===== src/rtl/sum_diff_compare_pkg.sv =====
// Shared constants and types for the sum/difference compare pipeline.
package sum_diff_compare_pkg;

  localparam int DEFAULT_WIDTH = 4;
  localparam int STATS_W       = 16;

  typedef logic [STATS_W-1:0] stat_cnt_t;

  // Saturating increment: sticks at all-ones instead of wrapping to zero.
  function automatic stat_cnt_t sat_inc(input stat_cnt_t v);
    if (v == {STATS_W{1'b1}}) begin
      return v;
    end else begin
      return v + stat_cnt_t'(1'b1);
    end
  endfunction

endpackage


===== src/rtl/pipe_reg_stage.sv =====
// Generic valid/ready register slice. The slice accepts new data whenever it
// is empty or its current contents leave in the same cycle.
module pipe_reg_stage
  import sum_diff_compare_pkg::*;
#(
  parameter int W = 8
) (
  input  logic         clock,
  input  logic         reset_N,
  input  logic         in_valid,
  output logic         in_ready,
  input  logic [W-1:0] in_data,
  output logic         out_valid,
  input  logic         out_ready,
  output logic [W-1:0] out_data
);

  logic         valid_q, valid_d;
  logic [W-1:0] data_q,  data_d;

  assign in_ready  = !valid_q || out_ready;
  assign out_valid = valid_q;
  assign out_data  = data_q;

  // Next state: load on an input transfer, drop valid when drained.
  always_comb begin
    valid_d = valid_q;
    data_d  = data_q;
    if (in_ready) begin
      valid_d = in_valid;
    end else begin
      valid_d = valid_q;
    end
    if (in_valid && in_ready) begin
      data_d = in_data;
    end else begin
      data_d = data_q;
    end
  end

  // Slice registers; reset clears both valid and payload.
  always_ff @(posedge clock or negedge reset_N) begin
    if (!reset_N) begin
      valid_q <= 1'b0;
      data_q  <= {W{1'b0}};
    end else begin
      valid_q <= valid_d;
      data_q  <= data_d;
    end
  end

endmodule


===== src/rtl/sum_diff_compare_pipe.sv =====
// Two-stage pipelined (a + b) < (c - d) with valid/ready handshakes.
// Stage 1 registers sum, difference and overflow; stage 2 registers the
// compare result alongside the forwarded values.
// Optional statistics counters: define SUM_DIFF_COMPARE_STATS_EN.
module sum_diff_compare_pipe
  import sum_diff_compare_pkg::*;
#(
  parameter int WIDTH = DEFAULT_WIDTH,
  parameter int WRAP  = 0
) (
  input  logic             clock,
  input  logic             reset_N,
  input  logic             in_valid,
  output logic             in_ready,
  input  logic [WIDTH-1:0] a,
  input  logic [WIDTH-1:0] b,
  input  logic [WIDTH-1:0] c,
  input  logic [WIDTH-1:0] d,
  output logic             out_valid,
  input  logic             out_ready,
  output logic             out,
  output logic [WIDTH:0]   sum_out,
  output logic [WIDTH:0]   diff_out,
  output logic             ovf
`ifdef SUM_DIFF_COMPARE_STATS_EN
  ,
  input  logic             stats_clear,
  output logic [STATS_W-1:0] acc_count,
  output logic [STATS_W-1:0] true_count
`endif
);

  localparam int SW  = WIDTH + 1;
  localparam int P1W = 2 * SW + 1;
  localparam int P2W = 2 * SW + 2;

  // Holds in_ready low until the first clock edge after reset release.
  logic rdy_en_q, rdy_en_d;

  logic [SW-1:0]  sum_full_s, diff_full_s, sum1_s, diff1_s;
  logic           ovf1_s;
  logic [P1W-1:0] p1_in_s, p1_out_s;
  logic [SW-1:0]  sum1_q, diff1_q;
  logic           ovf1_q;
  logic           cmp_s;
  logic [P2W-1:0] p2_in_s, p2_out_s;
  logic           s1_valid_s, s1_ready_s, s2_ready_s;

  // Ready-enable comes up one edge after reset deasserts.
  always_comb begin
    rdy_en_d = 1'b1;
  end

  // Ready-enable register.
  always_ff @(posedge clock or negedge reset_N) begin
    if (!reset_N) begin
      rdy_en_q <= 1'b0;
    end else begin
      rdy_en_q <= rdy_en_d;
    end
  end

  assign in_ready = rdy_en_q && s1_ready_s;

  // Stage 1 arithmetic; overflow is taken from the full-width results
  // even when the stored values are truncated.
  always_comb begin
    sum_full_s  = {1'b0, a} + {1'b0, b};
    diff_full_s = {1'b0, c} - {1'b0, d};
    ovf1_s      = sum_full_s[WIDTH] | (c < d);
    if (WRAP != 0) begin
      sum1_s  = {1'b0, sum_full_s[WIDTH-1:0]};
      diff1_s = {1'b0, diff_full_s[WIDTH-1:0]};
    end else begin
      sum1_s  = sum_full_s;
      diff1_s = diff_full_s;
    end
  end

  assign p1_in_s = {ovf1_s, diff1_s, sum1_s};

  pipe_reg_stage #(.W(P1W)) u_stage1 (
    .clock     (clock),
    .reset_N   (reset_N),
    .in_valid  (in_valid && rdy_en_q),
    .in_ready  (s1_ready_s),
    .in_data   (p1_in_s),
    .out_valid (s1_valid_s),
    .out_ready (s2_ready_s),
    .out_data  (p1_out_s)
  );

  assign {ovf1_q, diff1_q, sum1_q} = p1_out_s;

  // Stage 2 compare: exact mode is a signed compare one bit wider than the
  // stored values so a negative difference never wins; wrap mode is a plain
  // unsigned compare of the truncated values.
  always_comb begin
    cmp_s = 1'b0;
    if (WRAP != 0) begin
      cmp_s = sum1_q[WIDTH-1:0] < diff1_q[WIDTH-1:0];
    end else begin
      cmp_s = $signed({1'b0, sum1_q}) < $signed({diff1_q[WIDTH], diff1_q});
    end
  end

  assign p2_in_s = {cmp_s, ovf1_q, diff1_q, sum1_q};

  pipe_reg_stage #(.W(P2W)) u_stage2 (
    .clock     (clock),
    .reset_N   (reset_N),
    .in_valid  (s1_valid_s),
    .in_ready  (s2_ready_s),
    .in_data   (p2_in_s),
    .out_valid (out_valid),
    .out_ready (out_ready),
    .out_data  (p2_out_s)
  );

  assign {out, ovf, diff_out, sum_out} = p2_out_s;

`ifdef SUM_DIFF_COMPARE_STATS_EN
  stat_cnt_t acc_q, acc_d, true_q, true_d;
  logic      out_xfer_s;

  assign out_xfer_s = out_valid && out_ready;
  assign acc_count  = acc_q;
  assign true_count = true_q;

  // Counter update; clear wins over a same-cycle increment.
  always_comb begin
    acc_d  = acc_q;
    true_d = true_q;
    if (stats_clear) begin
      acc_d  = {STATS_W{1'b0}};
      true_d = {STATS_W{1'b0}};
    end else if (out_xfer_s) begin
      acc_d = sat_inc(acc_q);
      if (out) begin
        true_d = sat_inc(true_q);
      end else begin
        true_d = true_q;
      end
    end else begin
      acc_d  = acc_q;
      true_d = true_q;
    end
  end

  // Statistics registers.
  always_ff @(posedge clock or negedge reset_N) begin
    if (!reset_N) begin
      acc_q  <= {STATS_W{1'b0}};
      true_q <= {STATS_W{1'b0}};
    end else begin
      acc_q  <= acc_d;
      true_q <= true_d;
    end
  end
`endif

endmodule


===== config.mk =====
export PLATFORM = ihp-sg13g2
export DESIGN_NAME = sum_diff_compare_pipe
export DESIGN_NICKNAME = d
export VERILOG_FILES = /design/src/rtl/sum_diff_compare_pkg.sv /design/src/rtl/pipe_reg_stage.sv /design/src/rtl/sum_diff_compare_pipe.sv
export SDC_FILE = /design/constraint.sdc
export NUM_CORES = 1
export LEC_CHECK = 0
export BUFFER_PORTS_ARGS = -buffer_cell sg13g2_buf_2
export CAP_MARGIN = 20
export CORE_UTILIZATION = 57
export DETAILED_ROUTE_END_ITERATION = 6
export PLACE_DENSITY = 0.86
export SYNTH_ARGS = -nofsm -noshare
export SYNTH_HDL_FRONTEND = slang
export SYNTH_SLANG_ARGS = --single-unit

===== constraint.sdc =====
create_clock -name clock -period 2.9 [get_ports clock]
set_clock_uncertainty 0.1 [all_clocks]
set_input_delay 0.29 -clock clock [delete_from_list [all_inputs] [get_ports clock]]
set_output_delay 0.29 -clock clock [all_outputs]
set_load 0.02 [all_outputs]

==> results.py, run 1 <==
metrics = {
    "status": {
        "status": "completed",
    },
    "cells_and_area": {
        "regArea_um2": 1270,
        "n_antenna_cell": 0,
        "drive_above_1_share_pct": 23.0,
        "design_area_um2": 2680,
        "post-route-util_pct": 70.0,
        "final_common_cell": "buf_2",
        "layout_common_cells": "38 x buf_2, 26 x dfrbpq_1, 20 x nand2_1",
        "finalNetCount": 194,
        "area_growth_pct": 16.1,
        "fillers": 189,
        "multi_input_area_um2": 945,
    },
    "pwr": {
        "p_seq_share_pct": 68.7,
        "irDropWorstVdd_v": 0.00473,
        "p_leak_nw": 87.6,
        "power_frac_comb_pct": 20.0,
        "p_sw_mw": 0.195,
        "switching_share_pct": 21.5,
        "clockPowerShare_pct": 11.2,
        "power_per_cell_area_nw_per_um2": 338,
        "intPower_mw": 0.712,
    },
    "critical_path": {
        "cp_max_fo": 8,
        "end_kind": "flip-flop",
        "worstPathArrival_ns": 1.25,
        "worstSetupPathType": "flip-flop to flip-flop",
        "worstSetupStartpointType": "flip-flop",
        "crit_required_ns": 2.87,
    },
    "logic_synthesis": {
        "syn_avg_cell_area_um2": 17.6,
        "seq_area_frac_synth_pct": 55.1,
        "yosys.area.top_type": "dfrbpq_1",
        "ys_types": 26,
        "yosysWarningCount": 1,
        "synthTopCellsByArea": "dfrbpq_1 55%, o21ai_1 7.1%, nand2_1 6.3%",
        "synthCells": 131,
        "netlist.area_leader.share_pct": 55.1,
        "synth.net_count": 151,
        "ys_ff_latch": 26,
        "syn_area_um2": 2310,
        "synthFlopType": "dfrbpq_1",
    },
    "floorplan": {
        "fp.dieArea_um2": 9730,
        "row_count": 16,
        "die_w_um": 98.7,
        "die_h_um": 98.7,
        "coreArea_um2": 3830,
        "nWellTaps": 0,
        "io-pin-count": 34,
        "initial_core_util_pct": 60.3,
    },
    "timing": {
        "hold_viol": 0,
        "fmax_mhz": 785,
        "slew_viol_final": 0,
        "worst_slack_ns": 1.63,
        "rsz0062_at_grt": "no",
        "drv_fanout": 0,
        "setup_viol_count_final": 0,
        "tightest_slew_ns": 0.231,
        "slew-limit-headroom_pct": 90.8,
        "min_period_over_period_pct": 44.0,
        "fin_tns_setup_ns": 0,
        "timing.final.crit_period_ns": 1.27,
    },
    "global_routing": {
        "grt_max_degree": 9,
        "grt.total_usage_pct": 5.41,
        "overflow": 0,
        "grt_pass1_vias": 974,
        "antenna_found_initial": 0,
        "grt_pass1_wl_um": 5700,
    },
    "cts": {
        "cts_sinks": 26,
        "postCtsSetupRepairBufs": 0,
        "clkTransAtPathRegs_ns": 0.07,
        "cts_root_buf": "buf_2",
        "clockBufferDepth": 2,
        "cts_buffers": 5,
        "cts_hold_buf": 0,
        "cts_htree_levels": 2,
        "cts-resized-gates": 0,
        "clk_latency_ns": 0.20,
        "cts_tree": "done",
    },
    "route": {
        "metal4_length_um": 28,
        "ant_nets": 0,
        "dr.pass1.iters": 4,
        "drt_iter0_drc": 19,
        "dr_wl_metal3_um": 1480,
        "vias": 986,
        "wirelength_um": 3600,
        "wl_per_cell_um": 20.7,
        "drc": 0,
        "wl_metal2_um": 2090,
        "viasPerCell": 5.67,
    },
    "placement": {
        "io_buffers": 33,
        "place_congestion": 0.514,
        "hpwlAfterDp_um": 3050,
        "pre_cts_ws_ns": 1.51,
        "place_area_um2": 2630,
    },
    "worst_hold_path": {
        "hold_path_class": "flip-flop to flip-flop",
    },
    "job": {
        "cap_violations": 0,
    },
}
==> critical path, stage by stage, from the launching register on <==
cell and delay (ns):
dfrbpq_1 0.22, nand3b_1 0.16, nand3_1 0.18, buf_1 0.18, buf_1 0.18, nand2_1 0.09, o21ai_1 0.04
==> metrics by stage <==
stage	hold slack (ns)	std cells	total power, mW
after floorplan	0.162	131	0.736
after global placement	0.172	167	0.810
after detailed placement	0.177	167	0.818
after CTS	0.191	174	0.915
after global routing	0.179	174	0.949
final	0.190	174	0.907
==> cell type report <==
cell class | instances | share of cell area [%]
Clock buffer | 5 | 1.69
Multi-Input combinational cell | 91 | 35.3
Sequential cell | 26 | 47.5
Inverter | 9 | 1.83
Tie cell | 1 | 0.271
Timing Repair Buffer | 40 | 13.1
Clock inverter | 2 | 0.406
==> path summary, 6_finish.rpt <==
check	startpoint	endpoint	slack, ns	cells after the start
min	u_stage2.out_data[11]$_DFFE_PN0P_	u_stage2.out_data[11]$_DFFE_PN0P_	0.19	2
max reg2reg	u_stage2.out_valid$_DFFE_PN0P_	u_stage1.out_data[1]$_DFFE_PN0P_	1.63	6
min in group asynchronous	reset_N	u_stage2.out_data[6]$_DFFE_PN0P_	0.20	1
max in group asynchronous	reset_N	u_stage1.out_data[3]$_DFFE_PN0P_	2.01	3
max	u_stage2.out_valid$_DFFE_PN0P_	u_stage1.out_data[1]$_DFFE_PN0P_	1.63	6
min reg2reg	u_stage2.out_data[11]$_DFFE_PN0P_	u_stage2.out_data[11]$_DFFE_PN0P_	0.19	2
==> registers in the layout (all words and copies together) (netlist names) <==
register and flops:
u_stage2.out_data 12, rdy_en_q 1, u_stage1.out_data 11, u_stage1.out_valid 1, u_stage2.out_valid 1
==> kinds of logic (layout without fill, tap and decap cells) <==
logic type	Yosys count	in the layout	synth area share, %
buffers and inverters	13	56	3.61
muxes	6	6	4.71
other	1	1	0.314
AOI/OAI and AO/OA	26	26	11.2
and+or+nand+nor	47	47	17.5
xor gates and xnor gates	12	12	7.54
DFF	26	26	55.1
==> synthesized netlist by cell type (3+ instances only) <==
cell / instances
nand2b_1: 4
o21ai_1: 18
nand3_1: 3
mux2_1: 6
xnor2_1: 10
buf_2: 3
dfrbpq_1: 26
inv_1: 9
nor2_1: 8
nand2_1: 20
==> layer usage <==
layer | vias to the layer above | share of wire, % | GRT usage, %
Metal3 | 10 | 41 | 7.82
Metal5 | - | 0 | 0
Metal2 | 431 | 58 | 14.7
Metal4 | 0 | 0.78 | 0
Metal1 | 545 | - | -
==> power groups by stage <==
stage / Combinational, mW / Sequential [mW] / Clock [mW]
3_5_place_dp: 0.184 / 0.633 / 0
4_1_cts: 0.185 / 0.624 / 0.106
2_1_floorplan: 0.0798 / 0.656 / 0
6_report: 0.182 / 0.623 / 0.102
5_1_grt: 0.200 / 0.630 / 0.118
3_3_place_gp: 0.181 / 0.630 / 0
Note: power is estimated with default switching activity, not from simulation.
==> run 2, diff against run 1 <==
--- a/config.mk
+++ b/config.mk
@@ -7,9 +7,9 @@
 export LEC_CHECK = 0
 export BUFFER_PORTS_ARGS = -buffer_cell sg13g2_buf_2
 export CAP_MARGIN = 20
-export CORE_UTILIZATION = 57
+export CORE_UTILIZATION = 53
 export DETAILED_ROUTE_END_ITERATION = 6
-export PLACE_DENSITY = 0.86
+export PLACE_DENSITY = 0.81
 export SYNTH_ARGS = -nofsm -noshare
 export SYNTH_HDL_FRONTEND = slang
 export SYNTH_SLANG_ARGS = --single-unit
==> constraint.sdc (replaced) <==
create_clock -name clock -period 1.35 [get_ports clock]
set_clock_uncertainty 0.1 [all_clocks]
set_input_delay 0.135 -clock clock [delete_from_list [all_inputs] [get_ports clock]]
set_output_delay 0.135 -clock clock [all_outputs]
set_load 0.02 [all_outputs]
==> run 2 against run 1 <==
Register-to-register slack worse by 1.4 ns; utilization shrank 5.1 points; count of clock-buffer cells in the layout stayed put; non-clock buffer count grew 3; via count up 0.51%; die area is 4.8% higher; critical path depth is 1 lower; highest routed layer unchanged.
==> results.py, run 2 (same netlist as run 1, synthesis figures left out) <==
metrics = {
    "route": {
        "ant_nets": 0,
        "wirelength_um": 3750,
        "vias": 991,
        "viasPerCell": 5.60,
        "dr.pass1.iters": 4,
        "wl_per_cell_um": 21.2,
        "drt_iter0_drc": 63,
        "drc": 0,
    },
    "cells_and_area": {
        "finalNetCount": 197,
        "area_growth_pct": 17.8,
        "final_common_cell": "buf_2",
        "n_antenna_cell": 0,
        "regArea_um2": 1270,
        "drive_above_1_share_pct": 23.2,
        "fillers": 226,
        "post-route-util_pct": 64.8,
        "multi_input_area_um2": 945,
        "largest_reg_flops": 12,
        "layout_common_cells": "38 x buf_2, 26 x dfrbpq_1, 20 x nand2_1",
    },
    "cts": {
        "cts_tree": "done",
        "clkTransAtPathRegs_ns": 0.08,
        "clockBufferDepth": 2,
        "cts_htree_levels": 2,
        "cts_sinks": 26,
        "cts_buffers": 5,
        "clk_latency_ns": 0.20,
        "cts_root_buf": "buf_2",
        "cts-resized-gates": 0,
        "postCtsSetupRepairBufs": 0,
        "cts_hold_buf": 0,
    },
    "floorplan": {
        "coreArea_um2": 4190,
        "row_count": 17,
        "io-pin-count": 34,
        "initial_core_util_pct": 55.1,
        "fp.dieArea_um2": 10200,
        "die_w_um": 101,
        "die_h_um": 101,
        "nWellTaps": 0,
    },
    "timing": {
        "hold_viol": 0,
        "worst_slack_ns": 0.241,
        "fmax_mhz": 902,
        "tightest_slew_ns": 0.267,
        "min_period_over_period_pct": 82.1,
        "drv_fanout": 0,
        "fin_tns_setup_ns": 0,
        "setup_viol_count_final": 0,
        "timing.final.crit_period_ns": 1.11,
        "rsz0062_at_grt": "no",
        "slew_viol_final": 0,
        "slew-limit-headroom_pct": 89.4,
    },
    "critical_path": {
        "worstSetupPathType": "flip-flop to flip-flop",
        "crit_chain": "nand3b_1 -> nand3_1 -> buf_1 -> nand2_1 -> nand4_1",
        "worstPathArrival_ns": 1.09,
        "cp_max_fo": 8,
        "r2r_slack_ns": 0.24,
        "critical_path_buf_inv_count": 1,
        "cpPeakStageDelay_ns": 0.26,
        "cpMaxStageDelayCell": "nand3_1",
        "worstSetupStartpointType": "flip-flop",
        "end_kind": "flip-flop",
        "crit_required_ns": 1.34,
        "cp_top_family": "simple AND/OR/NAND/NOR gates",
    },
    "job": {
        "cap_violations": 0,
    },
    "placement": {
        "place_congestion": 0.501,
        "pre_cts_ws_ns": 0.192,
        "io_buffers": 33,
        "hpwlAfterDp_um": 3210,
    },
    "global_routing": {
        "grt_max_degree": 9,
        "grt_pass1_wl_um": 6550,
        "grt_pass1_vias": 1045,
        "overflow": 0,
        "antenna_found_initial": 0,
        "grt.total_usage_pct": 5.69,
    },
    "pwr": {
        "p_leak_nw": 105,
        "power_per_cell_area_nw_per_um2": 723,
        "irDropWorstVdd_v": 0.00537,
    },
    "status": {
        "status": "completed",
    },
    "worst_hold_path": {
        "hold_path_class": "input pin to flip-flop",
    },
}
-- run 2: cell count changes in the layout (fill, tap and decap cells not counted) --
cell	delta
buf_8	+1
buf_1	+2
-- run 2: path summary, 6_finish.rpt --
path                                                   from  cells after the start                                end
min in group asynchronous                           reset_N                      1   u_stage2.out_data[0]$_DFFE_PN0P_
min                                               out_ready                      3     u_stage2.out_valid$_DFFE_PN0P_
max reg2reg                  u_stage1.out_valid$_DFFE_PN0P_                      5  u_stage1.out_data[10]$_DFFE_PN0P_
max in group asynchronous                           reset_N                      2  u_stage2.out_data[10]$_DFFE_PN0P_
min reg2reg                u_stage2.out_data[0]$_DFFE_PN0P_                      2   u_stage2.out_data[0]$_DFFE_PN0P_
max                          u_stage1.out_valid$_DFFE_PN0P_                      5  u_stage1.out_data[10]$_DFFE_PN0P_
-- run 2: worst min-delay path, delay by kind of cell --
family	cells	cell delay (ns)
buffers and inverters	1	0.06
AND/OR/NAND/NOR	2	0.12
-- run 2: area by class of cell --
class	instances	area share (%)
Clock buffer	5	1.67
Clock inverter	2	0.400
Inverter	9	1.80
Multi-Input combinational cell	91	34.8
Sequential cell	26	46.8
Tie cell	1	0.267
Timing Repair Buffer	43	14.3
-- run 2: metal layers --
| metal | wire [µm] | vias up | global-route usage (%) |
|---|---|---|---|
| Metal5 | 0 | - | 0 |
| Metal1 | - | 556 | - |
| Metal2 | 2180 | 418 | 16.3 |
| Metal3 | 1480 | 17 | 7.71 |
| Metal4 | 84 | 0 | 0 |
-- run 2: through the flow --
step | std cells | hold WS [ns] | cell area [µm²] | power, mW
6_report | 177 | 0.0434 | 2720 | 1.97
5_1_grt | 177 | 0.0379 | 2720 | 2.06
4_1_cts | 177 | 0.0348 | 2720 | 1.98
3_5_place_dp | 170 | 0.177 | 2660 | 1.77
3_3_place_gp | 170 | 0.172 | 2660 | 1.75
2_1_floorplan | 131 | 0.132 | 2310 | 1.58
-- run 2: where the power goes --
part | internal, mW | switching [mW] | total, mW
combinational | 0.186 | 0.217 | 0.403
sequential | 1.27 | 0.0669 | 1.34
clock | 0.0789 | 0.148 | 0.227
==> run 3, diff against run 2 <==
--- a/config.mk
+++ b/config.mk
@@ -7,9 +7,9 @@
 export LEC_CHECK = 0
 export BUFFER_PORTS_ARGS = -buffer_cell sg13g2_buf_2
 export CAP_MARGIN = 20
-export CORE_UTILIZATION = 53
+export CORE_UTILIZATION = 48
 export DETAILED_ROUTE_END_ITERATION = 6
-export PLACE_DENSITY = 0.81
+export PLACE_DENSITY = 0.77
 export SYNTH_ARGS = -nofsm -noshare
 export SYNTH_HDL_FRONTEND = slang
 export SYNTH_SLANG_ARGS = --single-unit
==> constraint.sdc (replaced) <==
create_clock -name clock -period 0.95 [get_ports clock]
set_clock_uncertainty 0.1 [all_clocks]
set_input_delay 0.095 -clock clock [delete_from_list [all_inputs] [get_ports clock]]
set_output_delay 0.095 -clock clock [all_outputs]
set_load 0.02 [all_outputs]
==> run 3 against run 2 <==
The run now ends with setup timing unresolved; via count increased by 8.2%; first-iteration DRC count decreased by 24%; combinational power increased by 67%; register-to-register slack got worse by 0.28 ns; largest cell class unchanged; global-route usage decreased by 0.36 points; critical path type unchanged; cell count increased by 9.6%; critical endpoint is now u_stage1.out_data[6]$_DFFE_PN0P_; sequential share of layout area decreased by 5.8 points; sequential cell count unchanged; utilization increased by 5.7 points; maximum frequency increased by 13%; hold slack got worse by 0.032 ns.
==> results.py, run 3 (same netlist as run 1, synthesis figures left out) <==
metrics = {
    "status": {
        "status": "finished with violations",
        "violations": "setup timing",
    },
    "route": {
        "drt_iter0_drc": 48,
        "wl_per_cell_um": 20.9,
        "viasPerCell": 5.53,
        "vias": 1072,
        "ant_nets": 0,
        "dr.pass1.iters": 4,
        "wirelength_um": 4050,
        "drc": 0,
    },
    "floorplan": {
        "io-pin-count": 34,
        "row_count": 17,
        "die_h_um": 104,
        "fp.dieArea_um2": 10900,
        "initial_core_util_pct": 52.4,
        "coreArea_um2": 4410,
        "die_w_um": 104,
        "nWellTaps": 0,
    },
    "timing": {
        "hold_viol": 0,
        "timing.final.crit_period_ns": 0.985,
        "worst_slack_ns": -0.0350,
        "slew_viol_final": 0,
        "tightest_slew_ns": 0.200,
        "slew-limit-headroom_pct": 92.0,
        "fmax_mhz": 1020,
        "setup_viol_count_final": 10,
        "hold_ws_ns": 0.0112,
        "min_period_over_period_pct": 104,
        "rsz0062_at_grt": "yes",
        "drv_fanout": 0,
    },
    "job": {
        "cap_violations": 0,
    },
    "global_routing": {
        "overflow": 0,
        "grt_max_degree": 9,
        "antenna_found_initial": 0,
        "grt_pass1_wl_um": 6320,
        "grt.total_usage_pct": 5.33,
        "grt_pass1_vias": 1044,
    },
    "cells_and_area": {
        "layout_common_cells": "41 x buf_2, 25 x dfrbpq_1, 18 x o21ai_1",
        "final_common_cell": "buf_2",
        "finalNetCount": 213,
        "drive_above_1_share_pct": 35.1,
        "largest_reg_flops": 12,
        "n_antenna_cell": 0,
        "design_area_um2": 3110,
        "fillers": 200,
        "area_growth_pct": 34.7,
    },
    "critical_path": {
        "cpPeakStageDelay_ns": 0.21,
        "end_kind": "flip-flop",
        "worstPathArrival_ns": 0.96,
        "cpMaxStageDelayCell": "dfrbpq_2",
        "cp_max_fo": 7,
        "crit_required_ns": 0.93,
        "crit_chain": "nand3b_1 -> nand3_1 -> buf_4 -> buf_16 -> buf_16 -> nand2_2 -> o21ai_1",
        "worstSetupPathType": "flip-flop to flip-flop",
        "worstSetupStartpointType": "flip-flop",
        "worst_path_most_repeated_cell": "buf_16",
    },
    "cts": {
        "cts_root_buf": "buf_2",
        "cts_sinks": 26,
        "cts_htree_levels": 2,
        "cts_buffers": 5,
        "cts_tree": "done",
        "clk_latency_ns": 0.20,
        "clkTransAtPathRegs_ns": 0.07,
        "clockBufferDepth": 2,
    },
    "placement": {
        "hpwlAfterDp_um": 3240,
        "place_congestion": 0.504,
        "place_area_um2": 2780,
        "pre_cts_ws_ns": -0.107,
        "io_buffers": 33,
    },
    "pwr": {
        "power_mw": 2.92,
        "irDropWorstVdd_v": 0.00643,
        "power_per_cell_area_nw_per_um2": 939,
        "p_leak_nw": 106,
    },
    "worst_hold_path": {
        "hold_path_class": "input pin to flip-flop",
    },
}
## run 3: changes by cell type in the layout (fill, tap and decap cells not counted), moves of 2 or more
cell and delta:
buf_1 +6, buf_16 +4, buf_2 +3, buf_8 +2
nand2_1 -14, nand2_2 +14
## run 3: path summary, 6_finish.rpt
check	start	end	slack, ns	cells past startpoint
max	u_stage2.out_valid$_DFFE_PN0P_	u_stage1.out_data[6]$_DFFE_PN0P_	-0.04	7
min	out_ready	u_stage2.out_valid$_DFFE_PN0P_	0.01	3
max reg2reg	u_stage2.out_valid$_DFFE_PN0P_	u_stage1.out_data[6]$_DFFE_PN0P_	-0.04	7
min reg2reg	u_stage2.out_data[1]$_DFFE_PN0P_	u_stage2.out_data[1]$_DFFE_PN0P_	0.19	2
max in group asynchronous	reset_N	u_stage2.out_data[6]$_DFFE_PN0P_	0.10	3
min in group asynchronous	reset_N	u_stage1.out_data[4]$_DFFE_PN0P_	0.39	2
## run 3: metrics by stage
step | TNS, ns | utilization (%) | instances
final | -0.184 | 70.5 | 194
after global routing | -1.11 | 70.5 | 194
after CTS | -0.284 | 66.5 | 191
after detailed placement | -0.278 | 62.9 | 180
after global placement | -0.117 | 62.9 | 180
after floorplan | 0 | - | 131
## run 3: layout make-up
| cell class | count | area, µm² | share of cell area, % |
|---|---|---|---|
| Multi-Input combinational cell | 91 | 1010 | 32.3 |
| Clock inverter | 2 | 10.9 | 0.350 |
| Timing Repair Buffer | 59 | 711 | 22.9 |
| Clock buffer | 6 | 52.6 | 1.69 |
| Inverter | 9 | 49.0 | 1.57 |
| Tie cell | 1 | 7.26 | 0.233 |
| Sequential cell | 26 | 1280 | 41.0 |
## run 3: repair_timing
action                     4_1_cts  5_1_grt
pin swaps                       10        6
hold endpoints to repair         1        2
resized for setup               13       15
setup endpoints to repair       15       19
setup buffers                    3        2
## run 3: where the power goes
part	switching, mW	internal, mW
Sequential	0.102	1.80
Clock	0.218	0.124
Combinational	0.331	0.340
Total	0.651	2.27
## run 3: critical path: cells and delay by family, from the launching register on
kind,cells,cell delay [ns]
AND/OR/NAND/NOR,3,0.25
buffers and inverters,3,0.25
AO/OA/AOI/OAI,1,0.04
flip-flops,1,0.21
## run 3: layer usage
layer / track usage (%) / wire [µm] / up-vias / share of wire (%)
Metal1: - / - / 592 / -
Metal2: 14.7 / 2330 / 462 / 57
Metal3: 7.51 / 1640 / 18 / 40
Metal4: 0 / 90 / 0 / 2.2
Metal5: 0 / 0 / - / 0
